==> src/rtl/fetch_ctrl_pkg.sv <==
// Shared types for the fetch-stage pipeline sequencer: state encoding,
// default address width and the redirect alignment check.
package fetch_ctrl_pkg;

   localparam int MEM_ADDR_WIDTH = 32;

   typedef enum logic [1:0] {
      FC_RUN    = 2'd0,
      FC_STALL  = 2'd1,
      FC_DRAIN  = 2'd2,
      FC_HALTED = 2'd3
   } fc_state_e;

   function automatic logic tgt_misaligned(input logic [1:0] tgt_lsb);
      return tgt_lsb != 2'b00;
   endfunction

endpackage

==> src/rtl/fetch_ctrl_sat_counter.sv <==
// Saturating up-counter: counts inc pulses and holds once it reaches all-ones.
module sat_counter #(
   parameter int WIDTH = 16
) (
   input  logic             clk,
   input  logic             rst_n,
   input  logic             inc,
   output logic [WIDTH-1:0] count
);

   always_ff @(posedge clk) begin
      if (!rst_n)
         count <= '0;
      else if (inc && (count != {WIDTH{1'b1}}))
         count <= count + 1'b1;
   end

endmodule

==> src/rtl/fetch_ctrl.sv <==
// Fetch-stage sequencer: arbitrates redirect, load-use stall and halt, and
// drives PC/IF-ID/ID-EX controls combinationally from state and inputs.
module fetch_ctrl
   import fetch_ctrl_pkg::*;
#(
   parameter int ADDR_WIDTH   = MEM_ADDR_WIDTH,
   parameter int LU_STALL     = 1,
   parameter int DRAIN_CYCLES = 3,
   parameter int CNT_WIDTH    = 16
) (
   input  logic                  clk,
   input  logic                  rst_n,
   input  logic                  br_taken,
   input  logic [ADDR_WIDTH-1:0] br_tgt,
   input  logic                  lu_hazard,
   input  logic                  halt_req,
   input  logic                  resume,
   output logic                  pc_en,
   output logic                  stall_en,
   output logic                  jmp_bch_en,
   output logic [ADDR_WIDTH-1:0] jmp_bch_tgt,
   output logic                  ifid_en,
   output logic                  idex_flush,
   output logic                  halted,
   output logic                  misalign_err,
   output logic [CNT_WIDTH-1:0]  stall_cnt,
   output logic [CNT_WIDTH-1:0]  flush_cnt,
   output fc_state_e             state_dbg
);

   localparam logic [2:0] LU_LOAD    = 3'(LU_STALL - 1);
   localparam logic [2:0] DRAIN_LOAD = 3'(DRAIN_CYCLES);

   fc_state_e  state;
   logic [2:0] cnt;
   logic       redirect;
   logic       freeze;

   assign state_dbg = state;

   // HALTED ignores every event source, including redirects.
   assign redirect = rst_n && br_taken && (state != FC_HALTED);
   assign freeze   = rst_n && !br_taken &&
                     (((state == FC_RUN) && lu_hazard) || (state == FC_STALL));

   always_ff @(posedge clk) begin
      if (!rst_n) begin
         state        <= FC_RUN;
         cnt          <= '0;
         misalign_err <= 1'b0;
      end else begin
         if (redirect && tgt_misaligned(br_tgt[1:0]))
            misalign_err <= 1'b1;
         case (state)
            FC_RUN: begin
               if (br_taken) begin
                  cnt <= '0;
               end else if (lu_hazard) begin
                  if (LU_STALL > 1) begin
                     state <= FC_STALL;
                     cnt   <= LU_LOAD;
                  end
               end else if (halt_req) begin
                  state <= FC_DRAIN;
                  cnt   <= DRAIN_LOAD;
               end
            end
            FC_STALL, FC_DRAIN: begin
               if (br_taken) begin
                  state <= FC_RUN;
                  cnt   <= '0;
               end else if (cnt <= 3'd1) begin
                  state <= (state == FC_STALL) ? FC_RUN : FC_HALTED;
                  cnt   <= '0;
               end else begin
                  cnt <= cnt - 3'd1;
               end
            end
            FC_HALTED: begin
               if (resume)
                  state <= FC_RUN;
            end
            default: begin
               state <= FC_RUN;
               cnt   <= '0;
            end
         endcase
      end
   end

   always_comb begin
      pc_en      = 1'b1;
      stall_en   = 1'b0;
      ifid_en    = 1'b1;
      idex_flush = 1'b0;
      jmp_bch_en = 1'b0;
      halted     = 1'b0;
      if (!rst_n) begin
         pc_en      = 1'b0;
         stall_en   = 1'b1;
         ifid_en    = 1'b0;
         idex_flush = 1'b1;
      end else if (redirect) begin
         // Squash the wrong-path fetch and the wrong-path ID instruction.
         jmp_bch_en = 1'b1;
         stall_en   = 1'b1;
         idex_flush = 1'b1;
      end else if (freeze) begin
         pc_en      = 1'b0;
         ifid_en    = 1'b0;
         idex_flush = 1'b1;
      end else if (state == FC_DRAIN) begin
         pc_en      = 1'b0;
         stall_en   = 1'b1;
         idex_flush = 1'b1;
      end else if (state == FC_HALTED) begin
         pc_en      = 1'b0;
         stall_en   = 1'b1;
         ifid_en    = 1'b0;
         idex_flush = 1'b1;
         halted     = 1'b1;
      end
   end

   assign jmp_bch_tgt = jmp_bch_en ? br_tgt : '0;

   sat_counter #(.WIDTH(CNT_WIDTH)) u_stall_cnt (
      .clk   (clk),
      .rst_n (rst_n),
      .inc   (freeze),
      .count (stall_cnt)
   );

   sat_counter #(.WIDTH(CNT_WIDTH)) u_flush_cnt (
      .clk   (clk),
      .rst_n (rst_n),
      .inc   (redirect),
      .count (flush_cnt)
   );

endmodule

==> config.mk <==
export PLATFORM = ihp-sg13g2
export DESIGN_NAME = fetch_ctrl
export DESIGN_NICKNAME = d
export VERILOG_FILES = /design/src/rtl/fetch_ctrl_pkg.sv /design/src/rtl/fetch_ctrl_sat_counter.sv /design/src/rtl/fetch_ctrl.sv
export SDC_FILE = /design/constraint.sdc
export NUM_CORES = 1
export LEC_CHECK = 0
export BUFFER_PORTS_ARGS = -buffer_cell sg13g2_buf_2
export CAP_MARGIN = 10
export CORE_MARGIN = 18
export CORE_UTILIZATION = 54
export DETAILED_ROUTE_END_ITERATION = 6
export GPL_TIMING_DRIVEN = 0
export PLACE_DENSITY = 0.88
export REMOVE_ABC_BUFFERS = 1
export SLEW_MARGIN = 20
export SYNTH_ARGS = -nofsm -noshare
export SYNTH_HDL_FRONTEND = slang
export SYNTH_HIERARCHICAL = 1
export SYNTH_SLANG_ARGS = --single-unit
==> constraint.sdc <==
create_clock -name clk -period 3.95 [get_ports clk]
set_input_delay 0.79 -clock clk [delete_from_list [all_inputs] [get_ports clk]]
set_output_delay 0.79 -clock clk [all_outputs]
set_load 0.05 [all_outputs]
==> results of run 1 <==
-- synthesized netlist by cell type (all sizes together) --
| master | instances |
|---|---|
| nor4 | 2 |
| dfrbpq | 38 |
| nor2 | 19 |
| xor2 | 1 |
| o21ai | 30 |
| nor3 | 9 |
| inv | 13 |
| buf | 11 |
| mux2 | 2 |
| and3 | 12 |
| nand2b | 4 |
| nor2b | 5 |
| nand3 | 14 |
| tiehi | 3 |
| and2 | 46 |
| or2 | 3 |
| nand3b | 2 |
| a221oi | 2 |
| a22oi | 3 |
| nand2 | 13 |
| nand4 | 18 |
| a21oi | 32 |
| and4 | 8 |
-- flip-flops by register name, summed over array words and instances (netlist names) --
signal             count
cnt                    3
misalign_err           1
state_dbg              2
u_flush_cnt/count     16
u_stall_cnt/count     16
-- placed cells by master, fill, tap and decap left out, drive strengths merged, types with 12 or more instances in the layout --
cell type and n:
nand4 18, nand2 13, o21ai 30, nor2 19, and2 46, and3 12, dfrbpq 38, a21oi 32
nand3 14, buf 137, inv 15, tiehi 38
-- metal layers --
layer | GRT usage [%] | up-vias | routed length (um)
Metal1 | - | 1347 | -
Metal4 | 0 | 0 | 396
Metal2 | 25.0 | 1109 | 5660
Metal3 | 12.7 | 77 | 4050
Metal5 | 0 | - | 0
-- final cells by class --
type | count | area [um^2]
fill | 405 | 2100
timing repair buffer | 128 | 1130
clock buffer | 9 | 131
tie | 38 | 276
multi-input combinational | 225 | 2180
sequential | 38 | 1860
clock inverter | 2 | 10.9
inverter | 13 | 70.8
-- cells by family after synthesis --
logic type	share of synthesized area (%)
other	0.501
AND/OR/NAND/NOR	34.6
multiplexers	0.836
XOR/XNOR	0.334
AO/OA/AOI/OAI	14.5
flip-flops	42.9
buffers and inverters	6.31
-- metrics by stage --
stage | hold slack, ns | util [%] | setup WS (ns) | area, um^2
final | 0.293 | 73.0 | 1.10 | 5660
after global routing | 0.318 | 73.0 | 0.959 | 5660
after CTS | 0.297 | 73.0 | 1.08 | 5660
after detailed placement | 0.285 | 71.1 | 1.08 | 5520
after global placement | 0.283 | 69.4 | 1.13 | 5390
after floorplan | 0.267 | - | 1.50 | 4390
-- how the worst max path moves through the flow --
stage          startpoint               to  slack [ns]
6_report            rst_n   jmp_bch_tgt[9]        1.10
4_1_cts             rst_n   jmp_bch_tgt[9]        1.08
3_3_place_gp        rst_n  jmp_bch_tgt[30]        1.13
5_1_grt             rst_n   jmp_bch_tgt[9]        0.96
3_5_place_dp        rst_n   jmp_bch_tgt[9]        1.08
2_1_floorplan    br_taken   jmp_bch_tgt[0]        1.50
-- power by group --
part / internal, mW / switching (mW) / total (mW)
Clock: 0.0850 / 0.0868 / 0.172
Sequential: 0.528 / 0.00486 / 0.533
Combinational: 0.0388 / 0.0777 / 0.116
-- worst max-delay path, delay by kind of cell --
kind,cells,cell delay (ns)
buf+inv,7,0.98
simple gates,2,0.20
compound gates,1,0.09
==> flow_summary.json, run 1 <==
{
  "grt_first_pass_wirelength_um": 15800,
  "final_cells": 453,
  "grt_pass1_vias": 2453,
  "slew_headroom_pct": 84.3,
  "cp_slowest_cell": "buf_1",
  "ys_ff_latch": 38,
  "grt.overflow.total": 0,
  "leakagePower_nw": 155,
  "clk_path_buf_depth": 2,
  "cp_max_fo": 8,
  "routabilityCongestion": 0.587,
  "cts_setup_buffers": 0,
  "clock_skew_ns": 0.00801,
  "wire_per_inst_um": 22.3,
  "synth_cells": 290,
  "drtIter0Drc": 143,
  "rows": 23,
  "start_util_pct": 55.9,
  "port_buffers": 110,
  "ios": 111,
  "drt_wl_total_um": 10100,
  "syn2layout_area_growth_pct": 30.4,
  "grt_usage_pct": 9.02,
  "antenna_found_initial": 0,
  "maxSlewViolCount": 0,
  "crit_required_ns": 3.16,
  "path_cells": "buf_2 -> buf_1 -> buf_1 -> nand2_2 -> a21oi_2 -> buf_1 -> buf_1 -> buf_1 -> and2_1 -> buf_2",
  "peakVddDrop_uv": 1070,
  "syn-cell-area_mm2": 0.00434,
  "grt_max_degree": 9,
  "setup_viol": 0,
  "drv_cap": 0,
  "reg2reg_depth": 8,
  "seq_area_frac_synth_pct": 42.9,
  "regToRegStartpoint": "state_dbg[0]",
  "yosysWarnings": 5,
  "status": "finished, final reports clean",
  "drive_gt1_share_pct": 27.4,
  "yosysTopAreaCell": "dfrbpq_1",
  "ctsHoldBuffers": 0,
  "reg2reg_to": "u_stall_cnt/count[7]",
  "die_y_um": 126,
  "worst_ep_arrival_time_ns": 2.06,
  "drc": 0,
  "finalHoldViolCount": 0,
  "power_mw": 0.821,
  "hold_path.startpoint": "cnt[2]",
  "worst_setup_path_end_kind": "output pin",
  "worst_pin_slew_ns": 0.394,
  "die_x_um": 126,
  "crit_type": "input port to output pin",
  "avgSynthCellArea_um2": 15.0,
  "synth.distinct_cells": 29,
  "place_inst": 442,
  "insertedDiodeCount": 0,
  "core_mm2": 0.00776,
  "nNetsFinal": 491,
  "period_needed_ns": 2.85,
  "path_clk_slew_ns": 0.04,
  "cts-htree-levels": 3,
  "synth_area_leaders": "dfrbpq_1 (43%), and2_1 (9.6%), a21oi_1 (6.5%)",
  "ant_nets": 0,
  "min_path_cells": 1,
  "tap_cells": 0,
  "dp_hpwl_um": 8300,
  "hp-class": "register to register",
  "insertion_delay_ns": 0.22,
  "first_pass_iters": 4,
  "dieArea_mm2": 0.0158,
  "drv_fanout": 0,
  "p_per_area_mw_per_mm2": 145,
  "num_vias": 2533,
  "viasPerCell": 5.59,
  "ctsResizeCount": 0,
  "synth.top_cell.area_share_pct": 42.9,
  "cts_tree": "done",
  "fmax_mhz": 350,
  "timing.final.crit_share_pct": 72.2,
  "critPathLaunchType": "input port",
  "rsz0062_at_grt": "false",
  "min_to": "cnt[2]",
  "crit_top_cell": "buf_1",
  "cts_buffers": 9,
  "clock_sinks": 38,
  "regToRegSetupSlack_ns": 2.23,
  "slowest_delay_ns": 0.19,
  "setup_tns_ns": 0,
  "cts-root-buf": "buf_4"
}
(Power assumes the default switching activity.)
==> run 2: changes to the inputs <==
--- a/config.mk
+++ b/config.mk
@@ -8,10 +8,10 @@
 export BUFFER_PORTS_ARGS = -buffer_cell sg13g2_buf_2
 export CAP_MARGIN = 10
 export CORE_MARGIN = 18
-export CORE_UTILIZATION = 54
+export CORE_UTILIZATION = 45
 export DETAILED_ROUTE_END_ITERATION = 6
 export GPL_TIMING_DRIVEN = 0
-export PLACE_DENSITY = 0.88
+export PLACE_DENSITY = 0.78
 export REMOVE_ABC_BUFFERS = 1
 export SLEW_MARGIN = 20
 export SYNTH_ARGS = -nofsm -noshare
==> constraint.sdc (replaced) <==
create_clock -name clk -period 2.3 [get_ports clk]
set_input_delay 0.46 -clock clk [delete_from_list [all_inputs] [get_ports clk]]
set_output_delay 0.46 -clock clk [all_outputs]
set_load 0.05 [all_outputs]
==> run 2 against run 1 <==
Effect of this change:
- hold slack better by 0.0031 ns
- core utilization is 12 points lower
- combinational power is 73% higher
- clock power is 69% higher
- via count is 3.0% lower
- clock-buffer cell count stayed put
- routed wire length is 0.61% lower
- first-iteration DRC count is 26% lower
- critical path depth stayed put
- die area is 14% higher
- clock skew is 0.0016 ns lower
- non-clock buffer count is 1 higher
- largest cell class unchanged
- critical endpoint is now jmp_bch_tgt[6]
==> flow_summary.json, run 2 (synthesized netlist as in run 1, its figures left out) <==
{
  "status": "finished, final reports clean",
  "grt_first_pass_wirelength_um": 15300,
  "cts-root-buf": "buf_4",
  "peakVddDrop_uv": 2790,
  "drt_wl_total_um": 10000,
  "maxSlewViolCount": 0,
  "drt-metal2-wl_um": 5010,
  "final_cells": 454,
  "reg2reg_depth": 9,
  "drive_gt1_share_pct": 27.8,
  "rsz0062_at_grt": "false",
  "first_pass_iters": 4,
  "ctsHoldBuffers": 0,
  "slew_headroom_pct": 84.3,
  "startpoint": "rst_n",
  "cts_buffers": 9,
  "antenna_found_initial": 0,
  "routed.top_layer": "Metal5",
  "worst_slack_ns": 0.165,
  "port_buffers": 110,
  "routabilityCongestion": 0.618,
  "drc": 0,
  "drtIter0Drc": 106,
  "wl_metal3_um": 4780,
  "worst_pin_slew_ns": 0.393,
  "insertion_delay_ns": 0.22,
  "wl_metal4_um": 186,
  "clk_path_buf_depth": 2,
  "endpoint": "jmp_bch_tgt[6]",
  "cp_max_fo": 8,
  "placed_cell_area_mm2": 0.00553,
  "rows": 25,
  "cts-htree-levels": 3,
  "dieArea_mm2": 0.0180,
  "final_common_cell": "buf_2",
  "grt_usage_pct": 7.68,
  "place_inst": 443,
  "insertedDiodeCount": 0,
  "syn2layout_area_growth_pct": 30.7,
  "crit_type": "input port to output pin",
  "worst_ep_arrival_time_ns": 1.67,
  "wire_per_inst_um": 22.1,
  "ant_nets": 0,
  "grt_pass1_vias": 2420,
  "num_vias": 2457,
  "ios": 111,
  "critPathLaunchType": "input port",
  "tap_cells": 0,
  "period_needed_ns": 2.13,
  "cts_tree": "done",
  "regToRegSetupSlack_ns": 0.63,
  "dp_hpwl_um": 8270,
  "regToRegStartpoint": "state_dbg[1]",
  "die_y_um": 134,
  "drv_cap": 0,
  "worst_setup_path_end_kind": "output pin",
  "top_regs": "u_flush_cnt/count x16, u_stall_cnt/count x16, cnt x3",
  "grt.overflow.total": 0,
  "setup_viol": 0,
  "crit_required_ns": 1.84,
  "reg2reg_to": "u_stall_cnt/count[13]",
  "post-route-util_pct": 61.3,
  "setup_tns_ns": 0,
  "p_per_area_mw_per_mm2": 248,
  "clock_sinks": 38,
  "viasPerCell": 5.41,
  "die_x_um": 134,
  "path_clk_slew_ns": 0.04,
  "core_mm2": 0.00925,
  "stdcell_area_mm2": 0.00567,
  "pre_cts_ws_ns": 0.0500,
  "final_cell_mix": "buf_2 (112), and2_1 (46), dfrbpq_1 (38), tiehi (38), a21oi_1 (31)",
  "drv_fanout": 0,
  "timing.final.crit_share_pct": 92.8,
  "nNetsFinal": 492,
  "hp-class": "register to register",
  "start_util_pct": 46.9,
  "grt_max_degree": 9,
  "clock_skew_ns": 0.00637,
  "leakagePower_nw": 250,
  "finalHoldViolCount": 0,
  "fmax_mhz": 468
}
run 2: cell types whose count changed in the layout (fill, tap and decap cells not counted), sizes merged:
cell  delta
buf      +1
run 2: worst max-delay path, cell delays in order:
cell,delay [ns]
buf_2,0.05
buf_1,0.13
buf_2,0.16
nand2_2,0.06
a21oi_2,0.08
buf_1,0.13
buf_1,0.16
buf_1,0.18
and2_1,0.12
buf_2,0.15
run 2: layer usage:
metal	up-vias	global-route usage, %
Metal1	1349	-
Metal2	1055	18.8
Metal3	49	12.6
Metal4	4	0
Metal5	-	0
run 2: where the power goes:
part	switching, mW	total [mW]	internal [mW]
sequential	0.00724	0.914	0.907
combinational	0.134	0.201	0.0677
clock	0.144	0.290	0.146
total	0.285	1.41	1.12
run 2: worst min path at each step:
stage                 start           end  slack [ns]  cells after the start
5_1_grt              cnt[2]        cnt[2]        0.33                      1
3_3_place_gp   misalign_err  misalign_err        0.28                      2
4_1_cts              cnt[2]        cnt[2]        0.30                      1
6_report             cnt[2]        cnt[2]        0.30                      1
3_5_place_dp         cnt[2]        cnt[2]        0.29                      1
2_1_floorplan        cnt[2]        cnt[2]        0.27                      1
run 2: what timing repair did:
action,CTS,global route
setup buffers,0,0
gates resized for setup,0,2
endpoints found under the setup margin,0,14
run 2: stage by stage:
stage | hold WS, ns | power, mW
after floorplan | 0.267 | 1.05
after global placement | 0.281 | 1.11
after detailed placement | 0.292 | 1.13
after CTS | 0.304 | 1.41
after global routing | 0.325 | 1.46
final | 0.296 | 1.41
run 2: cell type report:
class	count	area, um^2
Clock inverter	2	10.9
Fill cell	514	3580
Inverter	13	70.8
Multi-Input combinational cell	225	2180
Clock buffer	9	131
Sequential cell	38	1860
Tie cell	38	276
Timing Repair Buffer	129	1140
==> run 3: changes to the inputs <==
--- a/config.mk
+++ b/config.mk
@@ -8,10 +8,10 @@
 export BUFFER_PORTS_ARGS = -buffer_cell sg13g2_buf_2
 export CAP_MARGIN = 10
 export CORE_MARGIN = 18
-export CORE_UTILIZATION = 45
+export CORE_UTILIZATION = 50
 export DETAILED_ROUTE_END_ITERATION = 6
 export GPL_TIMING_DRIVEN = 0
-export PLACE_DENSITY = 0.78
+export PLACE_DENSITY = 0.82
 export REMOVE_ABC_BUFFERS = 1
 export SLEW_MARGIN = 20
 export SYNTH_ARGS = -nofsm -noshare
==> constraint.sdc (replaced) <==
create_clock -name clk -period 2.2 [get_ports clk]
set_input_delay 0.33 -clock clk [delete_from_list [all_inputs] [get_ports clk]]
set_output_delay 0.33 -clock clk [all_outputs]
set_load 0.05 [all_outputs]
==> run 3 against run 2 <==
Effect of this change:
- routed wire length is 1.0% higher
- via count is 2.2% higher
- cell count is 0.22% lower
- clock-buffer cell count stayed put
- power is 4.9% higher
- clock power is 7.2% higher
- setup slack worse by 0.0031 ns
- die area is 7.4% lower
- largest power group unchanged
==> flow_summary.json, run 3 (synthesized netlist as in run 1, its figures left out) <==
{
  "drtIter0Drc": 202,
  "drv_cap": 0,
  "cts_buffers": 9,
  "drt_wl_total_um": 10100,
  "path_clk_slew_ns": 0.04,
  "antenna_found_initial": 0,
  "place_inst": 442,
  "start_util_pct": 51.7,
  "stdcell_area_mm2": 0.00567,
  "clock_skew_ns": 0.00533,
  "tap_cells": 0,
  "die_x_um": 129,
  "first_pass_iters": 4,
  "cp_max_fo": 8,
  "num_vias": 2512,
  "worst_pin_slew_ns": 0.364,
  "ant_nets": 0,
  "final_cell_mix": "buf_2 (110), and2_1 (46), dfrbpq_1 (38), tiehi (38), a21oi_1 (31)",
  "critPathLaunchType": "input port",
  "port_buffers": 110,
  "final_common_cell": "buf_2",
  "clk_path_buf_depth": 2,
  "p_int_mw": 1.17,
  "leakagePower_nw": 197,
  "worst_setup_path_end_kind": "register",
  "crit_type": "input port to register",
  "pre_cts_ws_ns": -0.0526,
  "period_needed_ns": 2.04,
  "grt_pass1_vias": 2436,
  "status": "finished, final reports clean",
  "die_y_um": 129,
  "swShare_pct": 20.7,
  "cts-root-buf": "buf_4",
  "clock_sinks": 38,
  "peakVddDrop_uv": 1760,
  "hp-class": "register to register",
  "nNetsFinal": 491,
  "switchingPower_mw": 0.305,
  "dp_hpwl_um": 8120,
  "viasPerCell": 5.55,
  "grt.overflow.total": 0,
  "worst_ep_arrival_time_ns": 2.12,
  "worst_slack_ns": 0.162,
  "drv_fanout": 0,
  "setup_tns_ns": 0,
  "placed_cell_area_mm2": 0.00552,
  "rsz0062_at_grt": "false",
  "combPwrFrac_pct": 14.1,
  "routed.top_layer": "Metal4",
  "finalHoldViolCount": 0,
  "syn2layout_area_growth_pct": 30.7,
  "timing.final.crit_share_pct": 92.6,
  "maxSlewViolCount": 0,
  "cts-htree-levels": 3,
  "fmax_mhz": 491,
  "grt_usage_pct": 8.24,
  "insertedDiodeCount": 0,
  "wire_per_inst_um": 22.4,
  "final_cells": 453,
  "setup_viol": 0,
  "wl_metal3_um": 4210,
  "routabilityCongestion": 0.591,
  "multi_input_area_mm2": 0.00220,
  "post-route-util_pct": 67.5,
  "dieArea_mm2": 0.0167,
  "core_mm2": 0.00840,
  "pwr-share-seq_pct": 64.9,
  "crit_required_ns": 2.28,
  "rows": 24,
  "regArea_mm2": 0.00186,
  "nFillCells": 446,
  "grt_max_degree": 9,
  "pwr-share-clk_pct": 21.1,
  "top_regs": "u_flush_cnt/count x16, u_stall_cnt/count x16, cnt x3",
  "drive_gt1_share_pct": 27.6,
  "drc": 0,
  "ios": 111,
  "cts_tree": "done",
  "ctsHoldBuffers": 0,
  "drt-metal2-wl_um": 5560,
  "grt_first_pass_wirelength_um": 15200,
  "insertion_delay_ns": 0.22,
  "slew_headroom_pct": 85.5,
  "wl_metal4_um": 364,
  "p_per_area_mw_per_mm2": 260
}
[run 3: changes by cell type in the layout (fill, tap and decap cells not counted)]
| cell | change |
|---|---|
| nor4_2 | +1 |
| nor4_1 | -1 |
| buf_1 | +1 |
| buf_2 | -2 |
[run 3: power by group through the flow]
stage	Sequential (mW)	Clock [mW]	Combinational, mW
2_1_floorplan	0.985	0	0.109
3_3_place_gp	0.976	0	0.187
3_5_place_dp	0.968	0	0.207
4_1_cts	0.956	0.321	0.207
5_1_grt	0.957	0.347	0.225
6_report	0.956	0.311	0.207
[run 3: critical path: stages]
cell and delay, ns:
buf_2 0.05, buf_1 0.15, buf_1 0.22, buf_1 0.18, buf_1 0.19, nand2_1 0.10
nor2_1 0.20, nand2_1 0.13, nor3_2 0.24, nand4_1 0.17, a221oi_1 0.15
[run 3: metrics by stage]
stage | power [mW] | hold WS (ns)
finish | 1.47 | 0.295
global route | 1.53 | 0.318
CTS | 1.48 | 0.302
detailed placement | 1.17 | 0.289
global placement | 1.16 | 0.283
floorplan | 1.09 | 0.267
[run 3: cell type report]
type                       instances  area share, %
clock inverter                     2          0.192
clock buffer                       9           2.30
inverter                          13           1.25
tie                               38           4.86
multi-input combinational        225           38.7
sequential                        38           32.8
timing repair buffer             128           19.9
[run 3: routing by layer]
metal	up-vias	global-route usage, %
Metal1	1345	-
Metal2	1082	21.2
Metal3	85	12.8
Metal4	0	0
Metal5	-	0
[run 3: timing repair]
item,4_1_cts,5_1_grt
setup buffers,0,0
hold endpoints to repair,0,0
endpoints found under the setup margin,0,1
resized for setup,0,1
[run 3: path summary, 6_finish.rpt]
check / startpoint / endpoint / slack [ns] / cells past startpoint
worst max-delay path: rst_n / u_stall_cnt/count[13] / 0.16 / 11
worst max register to register: state_dbg[1] / u_flush_cnt/count[7] / 0.56 / 8
worst min-delay path: misalign_err / misalign_err / 0.29 / 2
worst min register to register: misalign_err / misalign_err / 0.29 / 2
